===== src/rtl/uart_program_loader.sv =====
// UART boot loader: receives an 8N1 program image, writes it into instruction
// memory one 32-bit word at a time, and holds the CPU in reset until the image
// checksum has passed. A sync byte seen while the CPU runs starts a reload.
module uart_program_loader #(
  parameter int         CLKS_PER_BIT = 434,
  parameter logic [7:0] SYNC_BYTE    = 8'hA5,
  parameter int         MAX_WORDS    = 4096
) (
  input  logic        clk,
  input  logic        nRst,
  input  logic        rxd,
  output logic        imemWrEn,
  output logic [11:0] imemAddress,
  output logic [31:0] imemData,
  output logic        cpuNRst,
  output logic [7:0]  loaderStatus
);

  localparam int CW   = $clog2(CLKS_PER_BIT);
  localparam int HALF = CLKS_PER_BIT / 2;

  typedef enum logic [2:0] {RX_IDLE, RX_START, RX_DATA, RX_STOP, RX_BREAK} rx_state_t;
  typedef enum logic [2:0] {IDLE, CNT_LO, CNT_HI, PAYLOAD, CHECK, RUN} ld_state_t;

  rx_state_t       rxState, rxNext;
  ld_state_t       ldState, ldNext;

  logic            rxdMeta, rxdSync, rxdPrev;
  logic [CW-1:0]   clkCnt;
  logic [2:0]      bitIdx;
  logic [7:0]      rxShift;
  logic            rxValid, rxFrameErr;
  logic [7:0]      rxByte;

  logic [7:0]      countLo;
  logic [15:0]     wordCount, wordsDone;
  logic [1:0]      lane;
  logic [7:0]      checksum;
  logic [4:0]      status;

  logic            halfTick, fullTick;
  logic [15:0]     countFull;
  logic            countBad, lastWord;

  assign halfTick     = (clkCnt == CW'(HALF - 1));
  assign fullTick     = (clkCnt == CW'(CLKS_PER_BIT - 1));
  assign countFull    = {rxByte, countLo};
  assign countBad     = (countFull == 16'd0) || ({1'b0, countFull} > 17'(MAX_WORDS));
  assign lastWord     = (wordsDone + 16'd1 == wordCount);
  assign loaderStatus = {3'b000, status};

  // Receiver and loader state registers.
  // NOTE: sequential blocks use non-blocking (<=) so every flop samples pre-edge values.
  always_ff @(posedge clk) begin
    if (!nRst) begin
      rxState <= RX_IDLE;
      ldState <= IDLE;
    end else begin
      rxState <= rxNext;
      ldState <= ldNext;
    end
  end

  // Receiver next state: edge-triggered start, mid-bit sampling, break wait after a bad stop bit.
  // NOTE: next state is defaulted first so no path leaves it unassigned (no latch).
  always_comb begin
    rxNext = rxState;
    case (rxState)
      RX_IDLE:  if (rxdPrev && !rxdSync) rxNext = RX_START;
      RX_START: if (halfTick) rxNext = rxdSync ? RX_IDLE : RX_DATA;
      RX_DATA:  if (fullTick && bitIdx == 3'd7) rxNext = RX_STOP;
      RX_STOP:  if (fullTick) rxNext = rxdSync ? RX_IDLE : RX_BREAK;
      RX_BREAK: if (rxdSync) rxNext = RX_IDLE;
      default:  rxNext = RX_IDLE;
    endcase
  end

  // Receiver datapath: synchronizer, bit timing, shift register, byte/error pulses.
  always_ff @(posedge clk) begin
    if (!nRst) begin
      rxdMeta    <= 1'b0;
      rxdSync    <= 1'b0;
      rxdPrev    <= 1'b0;
      clkCnt     <= '0;
      bitIdx     <= 3'd0;
      rxShift    <= 8'd0;
      rxValid    <= 1'b0;
      rxByte     <= 8'd0;
      rxFrameErr <= 1'b0;
    end else begin
      rxdMeta    <= rxd;
      rxdSync    <= rxdMeta;
      rxdPrev    <= rxdSync;
      rxValid    <= 1'b0;
      rxFrameErr <= 1'b0;
      if (rxState != rxNext || rxState == RX_IDLE || rxState == RX_BREAK || fullTick)
        clkCnt <= '0;
      else
        clkCnt <= clkCnt + 1'b1;
      if (rxState != RX_DATA)
        bitIdx <= 3'd0;
      else if (fullTick)
        bitIdx <= bitIdx + 3'd1;
      if (rxState == RX_DATA && fullTick)
        rxShift <= {rxdSync, rxShift[7:1]};
      if (rxState == RX_STOP && fullTick) begin
        if (rxdSync) begin
          rxValid <= 1'b1;
          rxByte  <= rxShift;
        end else begin
          rxFrameErr <= 1'b1;
        end
      end
    end
  end

  // Loader next state: walks the frame fields; only IDLE and RUN react to a sync byte.
  always_comb begin
    ldNext = ldState;
    case (ldState)
      IDLE, RUN: if (rxValid && rxByte == SYNC_BYTE) ldNext = CNT_LO;
      CNT_LO:    if (rxValid) ldNext = CNT_HI;
      CNT_HI:    if (rxValid) ldNext = countBad ? IDLE : PAYLOAD;
      PAYLOAD:   if (rxValid && lane == 2'd3 && lastWord) ldNext = CHECK;
      CHECK:     if (rxValid) ldNext = (rxByte == checksum) ? RUN : IDLE;
      default:   ldNext = IDLE;
    endcase
  end

  // Loader datapath: word assembly, memory write strobe, checksum, CPU reset and status.
  always_ff @(posedge clk) begin
    if (!nRst) begin
      imemWrEn    <= 1'b0;
      imemAddress <= 12'd0;
      imemData    <= 32'd0;
      cpuNRst     <= 1'b0;
      status      <= 5'd0;
      countLo     <= 8'd0;
      wordCount   <= 16'd0;
      wordsDone   <= 16'd0;
      lane        <= 2'd0;
      checksum    <= 8'd0;
    end else begin
      imemWrEn <= 1'b0;
      // Address advances the cycle after each write strobe; it wraps naturally at 12 bits.
      if (imemWrEn) imemAddress <= imemAddress + 12'd1;
      if (rxFrameErr) status[3] <= 1'b1;
      if (rxValid) begin
        case (ldState)
          IDLE, RUN: begin
            if (rxByte == SYNC_BYTE) begin
              status[4]   <= 1'b0;
              status[2]   <= 1'b0;
              status[1]   <= 1'b1;
              status[0]   <= 1'b0;
              cpuNRst     <= 1'b0;
              imemAddress <= 12'd0;
              checksum    <= 8'd0;
              wordsDone   <= 16'd0;
              lane        <= 2'd0;
            end
          end
          CNT_LO: countLo <= rxByte;
          CNT_HI: begin
            wordCount <= countFull;
            if (countBad) begin
              status[4] <= 1'b1;
              status[1] <= 1'b0;
            end
          end
          PAYLOAD: begin
            imemData[{lane, 3'b000} +: 8] <= rxByte;
            checksum <= checksum ^ rxByte;
            lane     <= lane + 2'd1;
            if (lane == 2'd3) begin
              imemWrEn  <= 1'b1;
              wordsDone <= wordsDone + 16'd1;
            end
          end
          CHECK: begin
            status[1] <= 1'b0;
            if (rxByte == checksum) begin
              cpuNRst   <= 1'b1;
              status[0] <= 1'b1;
            end else begin
              status[2] <= 1'b1;
            end
          end
          default: ;
        endcase
      end
    end
  end

endmodule


===== config.mk =====
export PLATFORM = asap7
export DESIGN_NAME = uart_program_loader
export DESIGN_NICKNAME = d
export VERILOG_FILES = /design/src/rtl/uart_program_loader.sv
export SDC_FILE = /design/constraint.sdc
export NUM_CORES = 1
export LEC_CHECK = 0
export BUFFER_PORTS_ARGS = -buffer_cell BUFx2_ASAP7_75t_R
export CAP_MARGIN = 15
export CORE_UTILIZATION = 65
export CORNER = WC
export DETAILED_ROUTE_END_ITERATION = 8
export HOLD_SLACK_MARGIN = 15.0
export PLACE_DENSITY_LB_ADDON = 0.15
export SLEW_MARGIN = 20
export SYNTH_ARGS = -nofsm -noshare
export SYNTH_HDL_FRONTEND = slang
export SYNTH_SLANG_ARGS = --single-unit

===== constraint.sdc =====
# times in ps, capacitances in fF
create_clock -name clk -period 1070 [get_ports clk]
set_clock_uncertainty 15 [all_clocks]
set_input_delay 53.5 -clock clk [delete_from_list [all_inputs] [get_ports clk]]
set_output_delay 53.5 -clock clk [all_outputs]
set_load 0.5 [all_outputs]

# --- After elaboration in Yosys (flattened, before gate mapping) ---
# Cells that the tools add are included.
totals:
  latchBits: 0
  ramBits: 0
  mem_count: 0
  mem_bits_ro: 0
  out_inout_bits: 54
  register_bits: 140
op_classes:
  n_addsub: 6
  n_eq_ne: 28
  reduce_logical: 35
  shifts: 2
  bitwise: 2
  n_mul: 0
  n_lt_le_gt_ge: 1
  div_mod_pow: 0
  muxes: 42
ops:
  columns: ["operator", "n"]
  rows:
  - ["12-bit two-way mux", 4]
  - ["3-bit two-way mux", 13]
  - ["32-bit bitwise mux", 1]
  - ["16-bit two-way mux", 2]
  - ["16-bit case mux with 2 select lines", 1]
  - ["8-bit by 7-bit variable shift with 32-bit output (first input constant)", 1]
  - ["8-bit by 7-bit indexed part select with 32-bit output", 1]
  - ["3-bit case mux with 5 select lines", 2]
  - ["2-bit inequality test (second input constant)", 10]
  - ["4-bit AND reduction", 5]
  - ["16-bit by 1-bit adder with 16-bit output (second input constant)", 1]
  - ["16-bit == test", 1]
  - ["16-bit by 13-bit > comparator with 1-bit output (second input constant)", 1]
  - ["16-bit zero test", 1]
  - ["8-bit case mux with 2 select lines", 1]
  - ["12-bit by 1-bit adder with 12-bit output (second input constant)", 1]
  - ["3-bit by 2-bit == test with 1-bit output (second input constant)", 4]
  - ["3-bit == test (second input constant)", 4]
  - ["2-bit AND reduction", 5]
  - ["9-bit by 1-bit adder with 9-bit output (second input constant)", 1]
  - ["9-bit by 8-bit == test with 1-bit output (second input constant)", 1]
  - ["9-bit == test (second input constant)", 1]
  - ["8-bit == test", 1]
  - ["8-bit == test (second input constant)", 1]
  - ["other kinds (24)", 52]

# --- Logic depth before layout (Yosys ltp) ---
# Gate-level depths: netlist of the first run.
depth:
  word_depth: 9
  mapped_depth: 11

# --- Least setup slack after synthesis of the first run ---
# OpenSTA, ideal clock, no wires.
synth_path:
  path_kind: "register to register"
  start: "register wordsDone[4]"
  end: "register ldState[0]"
  arrival_time_ps: 583.8
  required_ps: 1047.1
  slack_ps: 463.2
  period_less_slack_ps: 606.8
  stages_incl_launch_ff: 10
  path_cell_list: "DFFHQNx1 > OR5x2 > BUFx6f > OR3x1 > AO22x1 > OR5x1 > OR5x1 > AO21x1 > OA211x2 > BUFx6f"
synth_via:
  elab_chain_len: 5
synth_rtl:
  columns: ["item", "line", "rtl"]
  rows:
  - ["from (decl)", "36", "logic [15:0] wordCount, wordsDone;"]
  - ["from (signal assigned)", "177", "wordsDone <= wordsDone + 16'd1;"]
  - ["16-bit by 1-bit adder with 16-bit output", "49", "assign lastWord = (wordsDone + 16'd1 == wordCount);"]
  - ["16-bit == test", "49", null]
  - ["1-bit logical AND", "124", "PAYLOAD: if (rxValid && lane == 2'd3 && lastWord) ldNext = CHECK;"]
  - ["2-bit inequality test (no line)", null, null]
  - ["5-bit AND reduction (no line)", null, null]
  - ["to (signal assigned)", "60", "ldState <= ldNext;"]
  - ["to (decl)", "26", "ld_state_t ldState, ldNext;"]
# No other way between the ends.
# A chain may end at the register's enable or synchronous reset.

# --- Worst setup path in the final report of the first run ---
layout_path:
  start: "register rxByte[6]"
  end: "register wordsDone[6]"
layout_via:
  elab_chain_len: 3
layout_rtl:
  columns: ["item", "line", "rtl"]
  rows:
  - ["from (decl)", "33", "logic [7:0] rxByte;"]
  - ["from (signal assigned)", "109", "rxByte <= rxShift;"]
  - ["8-bit == test", "151", "if (rxByte == SYNC_BYTE) begin"]
  - ["2-bit inequality test (no line)", null, null]
  - ["4-bit AND reduction (no line)", null, null]
# No other way between the ends.

==> results of run 1 <==
## cells in the mapped netlist (all sizes together)
master  number
OR5          8
AO22         2
OA22         2
AND2        31
NOR2        12
NAND2       86
OA21        19
XOR2        10
OR4         16
OA211       81
BUF        135
NAND3        1
XNOR2       28
AO21        45
AND5         5
DFFHQN     139
AOI21        6
NOR3         3
AO32         4
INV        114
AND3        38
TIELO        1
OR3         25
AOI211       3
OR2          9
OAI21       14
OAI22        2
AND4        12
## cell type report
cell class                 count  area (sq um)
clock buffer                  25          5.35
clock inverter                 7         0.948
fill                         786          48.9
inverter                     114          4.99
multi-input combinational    462          48.3
sequential                   139          40.5
tap                           92          2.68
tie                            3         0.131
timing repair buffer          60          4.39
## cells in the final DEF, fill, tap and decap left out, types with 6 or more instances in the layout
master	netlist	routed
AND2x2	31	31
AND3x1	38	38
AND4x1	12	12
AO21x1	44	44
AOI21x1	6	6
BUFx10	0	18
BUFx2	128	61
DFFHQNx1	139	139
INVx1	114	114
NAND2x1	86	86
NOR2x1	12	12
OA211x2	81	81
OA21x2	19	19
OAI21x1	14	14
OR2x2	9	9
OR3x1	25	25
OR4x1	11	11
OR5x1	6	6
XNOR2x2	26	26
XOR2x2	10	10
## power groups by stage
stage	clock, mW	sequential [mW]	combinational [mW]
after detailed placement	0	0.126	0.00497
after CTS	0.137	0.122	0.00517
after global placement	0	0.126	0.00490
after global routing	0.141	0.122	0.00543
after floorplan	0	0.126	0.00544
final	0.137	0.122	0.00520
## cell families (layout without fill, tap and decap cells)
group | after synthesis | after routing | synth area share, %
and+or+nand+nor | 246 | 246 | 21.8
other | 1 | 3 | 0.0420
AOI/OAI and AO/OA | 178 | 178 | 18.7
buffers and inverters | 249 | 206 | 14.6
xor gates and xnor gates | 38 | 38 | 5.88
DFF | 139 | 139 | 38.9
## layer usage
layer	track usage, %	part of all wire [%]
M2	22.6	38
M7	0	0
M5	2.37	1.9
M4	3.15	7.9
M3	21.9	52
M6	0	0
## state kept, by name, summed over array words and instances (netlist names)
signal	flops
bitIdx	3
checksum	8
clkCnt	9
countLo	8
cpuNRst	1
imemAddress	12
imemData	32
imemWrEn	1
lane	2
ldState	3
rxByte	8
rxFrameErr	1
rxShift	8
rxState	3
rxValid	1
rxdMeta	1
rxdPrev	1
rxdSync	1
status	4
wordCount	16
wordsDone	16
## critical path: cells and delay by family (launching register included)
kind / cells / cell delay [ps]
AO/OA/AOI/OAI: 3 / 127
AND/OR/NAND/NOR: 4 / 239
buffers and inverters: 2 / 174
flip-flops: 1 / 126
## metrics by stage
stage / total power, mW / cells / util (%) / hold slack [ps]
floorplan: 0.132 / 853 / - / 48.1
global placement: 0.131 / 866 / 64.5 / 56.7
detailed placement: 0.131 / 866 / 64.5 / 57.6
CTS: 0.265 / 902 / 68.7 / 19.1
global route: 0.269 / 902 / 68.7 / 17.7
finish: 0.264 / 902 / 68.7 / 23.0
## how the worst max path moves through the flow
| stage | startpoint | endpoint | slack (ps) | depth (start not counted) |
|---|---|---|---|---|
| after detailed placement | rxByte[6]$_SDFFE_PN0P_ | wordsDone[6]$_SDFFE_PN0P_ | 377 | 9 |
| final | rxByte[6]$_SDFFE_PN0P_ | wordsDone[6]$_SDFFE_PN0P_ | 360 | 9 |
| after global routing | rxByte[6]$_SDFFE_PN0P_ | wordsDone[6]$_SDFFE_PN0P_ | 349 | 9 |
| after floorplan | wordsDone[4]$_SDFFE_PN0P_ | ldState[0]$_SDFFE_PN0P_ | 463 | 9 |
| after global placement | rxByte[6]$_SDFFE_PN0P_ | wordsDone[6]$_SDFFE_PN0P_ | 394 | 9 |
| after CTS | rxByte[6]$_SDFFE_PN0P_ | wordsDone[6]$_SDFFE_PN0P_ | 374 | 9 |
==> flow_summary.toml, run 1 <==
[power_and_ir_drop]
comb_power_share_pct = 2.0
p_seq_share_pct = 46.3
ir_drop_v = 0.00130
power.switching_uw = 53.7
clkPwrFrac_pct = 51.7
total_leakage_power_nw = 1560
p_per_area_nw_per_um2 = 2460
p_sw_share_pct = 20.3
internal_power_uw = 209

[timing]
min_period_ps = 710
slew_headroom_pct = 34.4
final-max-slew-violation-count = 0
fin_ws_ps = 360
max_freq_ghz = 1.41
worst_slew_pin_slew_ps = 210
setup_tns_ps = 0
hold_viol_final = 0
rsz0062_at_grt = "no"
finalSetupViolations = 0
fin_crit_sh_pct = 66.4

[critical_path]
timing.rr.end = "wordsDone[6]$_SDFFE_PN0P_"
cp.arrival_ps = 794
path_max_fanout = 15
regToRegSetupSlack_ps = 360
regToRegStartpoint = "rxByte[6]$_SDFFE_PN0P_"
crit_type = "reg -> reg"
cpPeakStageDelay_ps = 126
worstSetupEndpointType = "flop"
rr_worst_depth = 9
cp_slowest_cell = "DFFHQNx1"
crit_chain = "INVx1 -> OR5x1 -> OAI22x1 -> AND3x1 -> NAND2x1 -> INVx1 -> OA21x2 -> OAI21x1 -> NAND2x1"
cp-start-kind = "flop"
required_ps = 1154

[synthesis]
syn_area_sq_um = 104
synth_cell_type_count = 35
synthCells = 851
yosysTopAreaCell = "DFFHQNx1"
synth-seq-area-share_pct = 38.9
ys_ff_latch = 139
yosysWarnings = 1
netlist_top_cells_area = "DFFHQNx1 39%, OA211x2 9.1%, BUFx2 9.0%, NAND2x1 7.2%, INVx1 4.8%"
synth_area_per_cell_sq_um = 0.122
synth_top_area_share_pct = 38.9

[drt]
wl_m3_um = 925
drc = 0
wl_m2_um = 669
vias = 6587
m4_length_um = 140
viasPerCell = 7.30
route.antenna.remaining_nets = 0
wl_per_cell_um = 1.96
drt-total-wl_um = 1770
drt_iter0_drc = 186
first_pass_iters = 5

[clock_tree]
post_cts_resized = 0
tritoncts = "done"
ctsHoldBuffers = 4
root_buffer = "BUFx4"
cts.path.max_buffers = 2
htreeDepth = 4
cts_buffers = 17
cts.clk_slew.worst_paths_ps = 23
postCtsSetupBuffers = 0
clk-insertion-delay-late_ps = 123
clock_sinks = 139

[die]
die_h_um = 14.7
rows = 46
core_area_sq_um = 156
die_w_um = 14.7
initial_core_util_pct = 66.7
dieArea_sq_um = 215
io_pins = 57

[min_path]
hold_path_startpoint = "rxd"
min_to = "rxdMeta$_SDFF_PN0_"
holdPathStages = 5
min-delay-path-class = "in -> reg"

[placed_design]
dpl.hpwl_um = 1230
gp_congestion = 0.561
dpl-instance-area_sq_um = 101
post-place-ws_ps = 377
io_buffers = 53

[run]
cap_violations = 0

[finish]
diodes = 0
area_delta_synth_final_pct = 3.07
final_net_count = 800
fin_area_sq_um = 107
layout-drive-gt1-share_pct = 34.3

[global_routing]
grt_pass1_vias = 6206
grt-ovfl-total = 0
grt_usage_pct = 10.3
grt_max_degree = 52
grt_pass1_wl_um = 2890

[outcome]
status = "finished, final reports clean"
Power figures use the tool's default switching activity.
==> run 2: changes to the inputs <==
CORE_UTILIZATION = 55   (was 65)
clock period = 600 ps   (was 1070 ps; I/O delays follow)
==> run 2 against run 1 <==
Against the previous run:
- hold slack improved by 4.4 ps
- routed wire length decreased by 0.11%
- combinational power increased by 80%
- power increased by 69%
- first-iteration DRC count decreased by 16%
- core utilization decreased by 9.7 points
- largest cell class unchanged
- highest routed layer unchanged
==> flow_summary.toml, run 2 (synthesis gave the netlist of run 1 again) <==
[outcome]
status = "finished, final reports clean"

[min_path]
min-delay-path-class = "in -> reg"
hold_path_startpoint = "rxd"
holdPathStages = 6

[finish]
mostFrequentLayoutCells = "139 x DFFHQNx1, 114 x INVx1, 97 x BUFx2"
fin_cells = 945
area_delta_synth_final_pct = 4.90
final_util_pct = 59.0
top_regs = "imemData x32, wordCount x16, wordsDone x16"
nFillCells = 960
layout_commonest_cell = "DFFHQNx1"
layout-drive-gt1-share_pct = 37.0
largest_register_ffs = 32
regMostFlops = "imemData"
final_net_count = 835
diodes = 0

[timing]
hold_viol_final = 0
min_period_ps = 588
max_freq_ghz = 1.70
worst_slew_pin_slew_ps = 214
fin_crit_sh_pct = 98.0
fin_ws_ps = 12.0
finalSetupViolations = 0
rsz0062_at_grt = "no"
slew_headroom_pct = 33.2
final-max-slew-violation-count = 0

[clock_tree]
clock_sinks = 139
htreeDepth = 4
root_buffer = "BUFx4"
cts.clk_slew.worst_paths_ps = 22
tritoncts = "done"
postCtsSetupBuffers = 0
cts.path.max_buffers = 2
cts_buffers = 17
ctsHoldBuffers = 8
post_cts_resized = 0
clk-insertion-delay-late_ps = 124

[drt]
viasPerCell = 7.10
route.antenna.remaining_nets = 0
drt-total-wl_um = 1770
vias = 6710
drt_iter0_drc = 156
drc = 0
wl_per_cell_um = 1.87
first_pass_iters = 3

[critical_path]
crit_start = "wordsDone[3]$_SDFFE_PN0P_"
cpPeakStageDelay_ps = 116
regToRegStartpoint = "wordsDone[3]$_SDFFE_PN0P_"
required_ps = 697
crit_type = "reg -> reg"
cp-start-kind = "flop"
path_max_fanout = 9
rr_worst_depth = 7
path_depth = 7
worstSetupEndpointType = "flop"
crit_chain = "OR5x2 -> OR4x2 -> XNOR2x2 -> OR5x1 -> OR5x1 -> AO21x1 -> OA211x2"
crit_path_frequent_cell = "OR5x1"
path_delay_family = "simple AND/OR/NAND/NOR gates"
cp_slowest_cell = "OR5x2"
cp.arrival_ps = 685
crit_buf_inv = 0

[placed_design]
gp_congestion = 0.587
place_inst = 905
post-place-ws_ps = 22.6
io_buffers = 53
dpl.hpwl_um = 1270

[global_routing]
grt_pass1_vias = 6166
grt-ovfl-total = 0
grt_pass1_wl_um = 2840
grt_max_degree = 51
grt_usage_pct = 8.83

[power_and_ir_drop]
ir_drop_v = 0.00191
total_leakage_power_nw = 1600
p_per_area_nw_per_um2 = 4090

[die]
die_h_um = 15.8
core_area_sq_um = 185
io_pins = 57
initial_core_util_pct = 56.3
die_w_um = 15.8
dieArea_sq_um = 248
rows = 50

[run]
cap_violations = 0
==> run 2: cell type report <==
type	instances	area, sq um	area share, %
Multi-Input combinational cell	462	48.3	44.2
Sequential cell	139	40.5	37.1
Timing Repair Buffer	95	6.94	6.35
Inverter	114	4.99	4.56
Clock buffer	26	4.87	4.46
Tap cell	100	2.92	2.67
Clock inverter	6	0.554	0.507
Tie cell	3	0.131	0.120
==> run 2: worst paths after layout <==
check	slack (ps)	to
setup / recovery	12	ldState[0]$_SDFFE_PN0P_
setup reg to reg	12	ldState[0]$_SDFFE_PN0P_
hold / removal	27	rxdMeta$_SDFF_PN0_
hold reg to reg	57	rxdSync$_SDFF_PN0_
==> run 2: power breakdown <==
group	switching, mW	internal (mW)
combinational	0.00504	0.00317
clock	0.0855	0.134
sequential	0.000424	0.217
==> run 2: tightest hold or removal path: stages <==
cell	delay, ps
BUFx2	23
BUFx2	26
BUFx2	27
BUFx2	26
AND2x2	27
BUFx2	27
==> run 2: per-stage QoR <==
step	total power [mW]	area, sq um	hold WS (ps)	setup TNS (ps)
after global placement	0.233	103	50.4	0
after detailed placement	0.234	103	50.5	0
after CTS	0.449	109	20.5	0
after floorplan	0.234	104	24.6	-6.76
after global routing	0.456	109	23.1	0
final	0.447	109	27.4	0
==> run 2: per-layer routing <==
layer,track usage [%],vias up,wire [um]
M1,-,2707,-
M2,19.9,3641,725
M3,17.9,311,875
M4,2.46,51,127
M5,2.69,0,40
M6,0,0,0
M7,0,-,0
==> run 3: changes to the inputs <==
BUFFER_PORTS_ARGS = unset   (was -buffer_cell BUFx2_ASAP7_75t_R)
CORE_UTILIZATION = 57   (was 55)
DONT_BUFFER_PORTS = 1   (was unset)
==> run 3 against run 2 <==
Against the previous run:
- flip-flop and latch count did not move
- die area shrank 3.1%
- hold slack better by 0.51 ps
- critical path depth unchanged
- sequential share of layout area increased by 1.1 points
- via count down 2.3%
- power rose by 6.7%
- critical endpoint unchanged
==> flow_summary.toml, run 3 (synthesis gave the netlist of run 1 again) <==
[finish]
final_net_count = 780
regMostFlops = "imemData"
largest_register_ffs = 32
fin_area_sq_um = 106
nFillCells = 900
diodes = 0
area_delta_synth_final_pct = 1.90
layout_commonest_cell = "DFFHQNx1"
layout-drive-gt1-share_pct = 32.7
mostFrequentLayoutCells = "139 x DFFHQNx1, 114 x INVx1, 86 x NAND2x1"
top_regs = "imemData x32, wordCount x16, wordsDone x16"

[drt]
wl_per_cell_um = 2.06
viasPerCell = 7.38
drt_iter0_drc = 155
vias = 6556
first_pass_iters = 4
drt-total-wl_um = 1830
drc = 0
route.antenna.remaining_nets = 0

[clock_tree]
clk-insertion-delay-late_ps = 122
cts.path.max_buffers = 2
cts_buffers = 17
root_buffer = "BUFx4"
tritoncts = "done"
ctsHoldBuffers = 10
cts.clk_slew.worst_paths_ps = 22
postCtsSetupBuffers = 0
clock_sinks = 139
htreeDepth = 4

[power_and_ir_drop]
power.switching_uw = 90.3
p_seq_share_pct = 45.7
comb_power_share_pct = 1.9
power_uw = 476
total_leakage_power_nw = 1500
ir_drop_v = 0.00235
p_per_area_nw_per_um2 = 4490
p_sw_share_pct = 19.0
clkPwrFrac_pct = 52.4
internal_power_uw = 385

[critical_path]
regToRegSetupSlack_ps = 19
cp.arrival_ps = 677
cp_slowest_cell = "OR5x2"
cp-start-kind = "flop"
timing.rr.end = "ldState[0]$_SDFFE_PN0P_"
crit_chain = "OR5x2 -> OR4x2 -> XNOR2x2 -> OR5x1 -> OR5x1 -> AO21x1 -> OA211x2"
required_ps = 695
crit_path_frequent_cell = "OR5x1"
path_max_fanout = 9
worstSetupEndpointType = "flop"
cpPeakStageDelay_ps = 117
regToRegStartpoint = "wordsDone[4]$_SDFFE_PN0P_"
crit_type = "reg -> reg"
rr_worst_depth = 7

[global_routing]
grt_pass1_wl_um = 2950
grt_pass1_vias = 6068
grt_usage_pct = 9.36
grt_max_degree = 95
grt-ovfl-total = 0

[min_path]
min-delay-path-class = "in -> reg"
holdPathStages = 6
hold_path_startpoint = "rxd"
min_to = "rxdMeta$_SDFF_PN0_"

[die]
dieArea_sq_um = 241
die_w_um = 15.5
core_area_sq_um = 178
io_pins = 57
rows = 49
initial_core_util_pct = 58.6
die_h_um = 15.5

[timing]
whs_ps = 27.9
rsz0062_at_grt = "no"
setup_tns_ps = 0
slew_headroom_pct = 35.1
max_freq_ghz = 1.72
worst_slew_pin_slew_ps = 208
final-max-slew-violation-count = 0
hold_viol_final = 0
finalSetupViolations = 0
min_period_ps = 581
fin_ws_ps = 18.7
fin_crit_sh_pct = 96.9

[placed_design]
dpl.hpwl_um = 1270
dpl-instance-area_sq_um = 99.0
io_buffers = 0
post-place-ws_ps = 27.7
gp_congestion = 0.570

[outcome]
status = "finished, final reports clean"

[run]
cap_violations = 0
[run 3: final cells by class]
class	count	area [sq um]	area share, %
Timing Repair Buffer	40	3.03	2.86
Multi-Input combinational cell	462	48.3	45.5
Clock inverter	4	0.350	0.330
Clock buffer	28	5.92	5.58
Tap cell	98	2.86	2.69
Inverter	114	4.99	4.70
Sequential cell	139	40.5	38.2
Tie cell	3	0.131	0.124
[run 3: worst max path at each step]
stage	start	to	slack, ps
global route	wordsDone[3]$_SDFFE_PN0P_	ldState[0]$_SDFFE_PN0P_	13
floorplan	wordsDone[4]$_SDFFE_PN0P_	ldState[0]$_SDFFE_PN0P_	-7
global placement	wordsDone[4]$_SDFFE_PN0P_	ldState[2]$_SDFFE_PN0P_	31
CTS	wordsDone[4]$_SDFFE_PN0P_	ldState[0]$_SDFFE_PN0P_	22
detailed placement	wordsDone[4]$_SDFFE_PN0P_	ldState[2]$_SDFFE_PN0P_	28
finish	wordsDone[4]$_SDFFE_PN0P_	ldState[0]$_SDFFE_PN0P_	19
[run 3: stage by stage]
| stage | instances | utilization [%] |
|---|---|---|
| after floorplan | 853 | - |
| after global placement | 846 | 55.7 |
| after detailed placement | 846 | 55.7 |
| after CTS | 888 | 59.7 |
| after global routing | 888 | 59.7 |
| final | 888 | 59.7 |
[run 3: power groups by stage]
stage | Combinational [mW] | Clock, mW | Sequential (mW)
detailed placement | 0.00622 | 0 | 0.225
global placement | 0.00615 | 0 | 0.225
global route | 0.00963 | 0.258 | 0.218
floorplan | 0.00874 | 0 | 0.225
finish | 0.00914 | 0.250 | 0.218
CTS | 0.00910 | 0.251 | 0.218
[run 3: layer usage]
metal	global-route usage, %	wire, um	vias up
M4	3.04	144	46
M2	21.0	704	3612
M6	0	0	0
M5	1.52	33	0
M3	19.6	947	300
M7	0	0	-
M1	-	-	2598
[run 3: critical path, delay by kind of cell (launching register included)]
kind / cells / cell delay, ps
AOI/OAI and AO/OA: 2 / 85
xor gates and xnor gates: 1 / 45
DFF: 1 / 80
and+or+nand+nor: 4 / 344
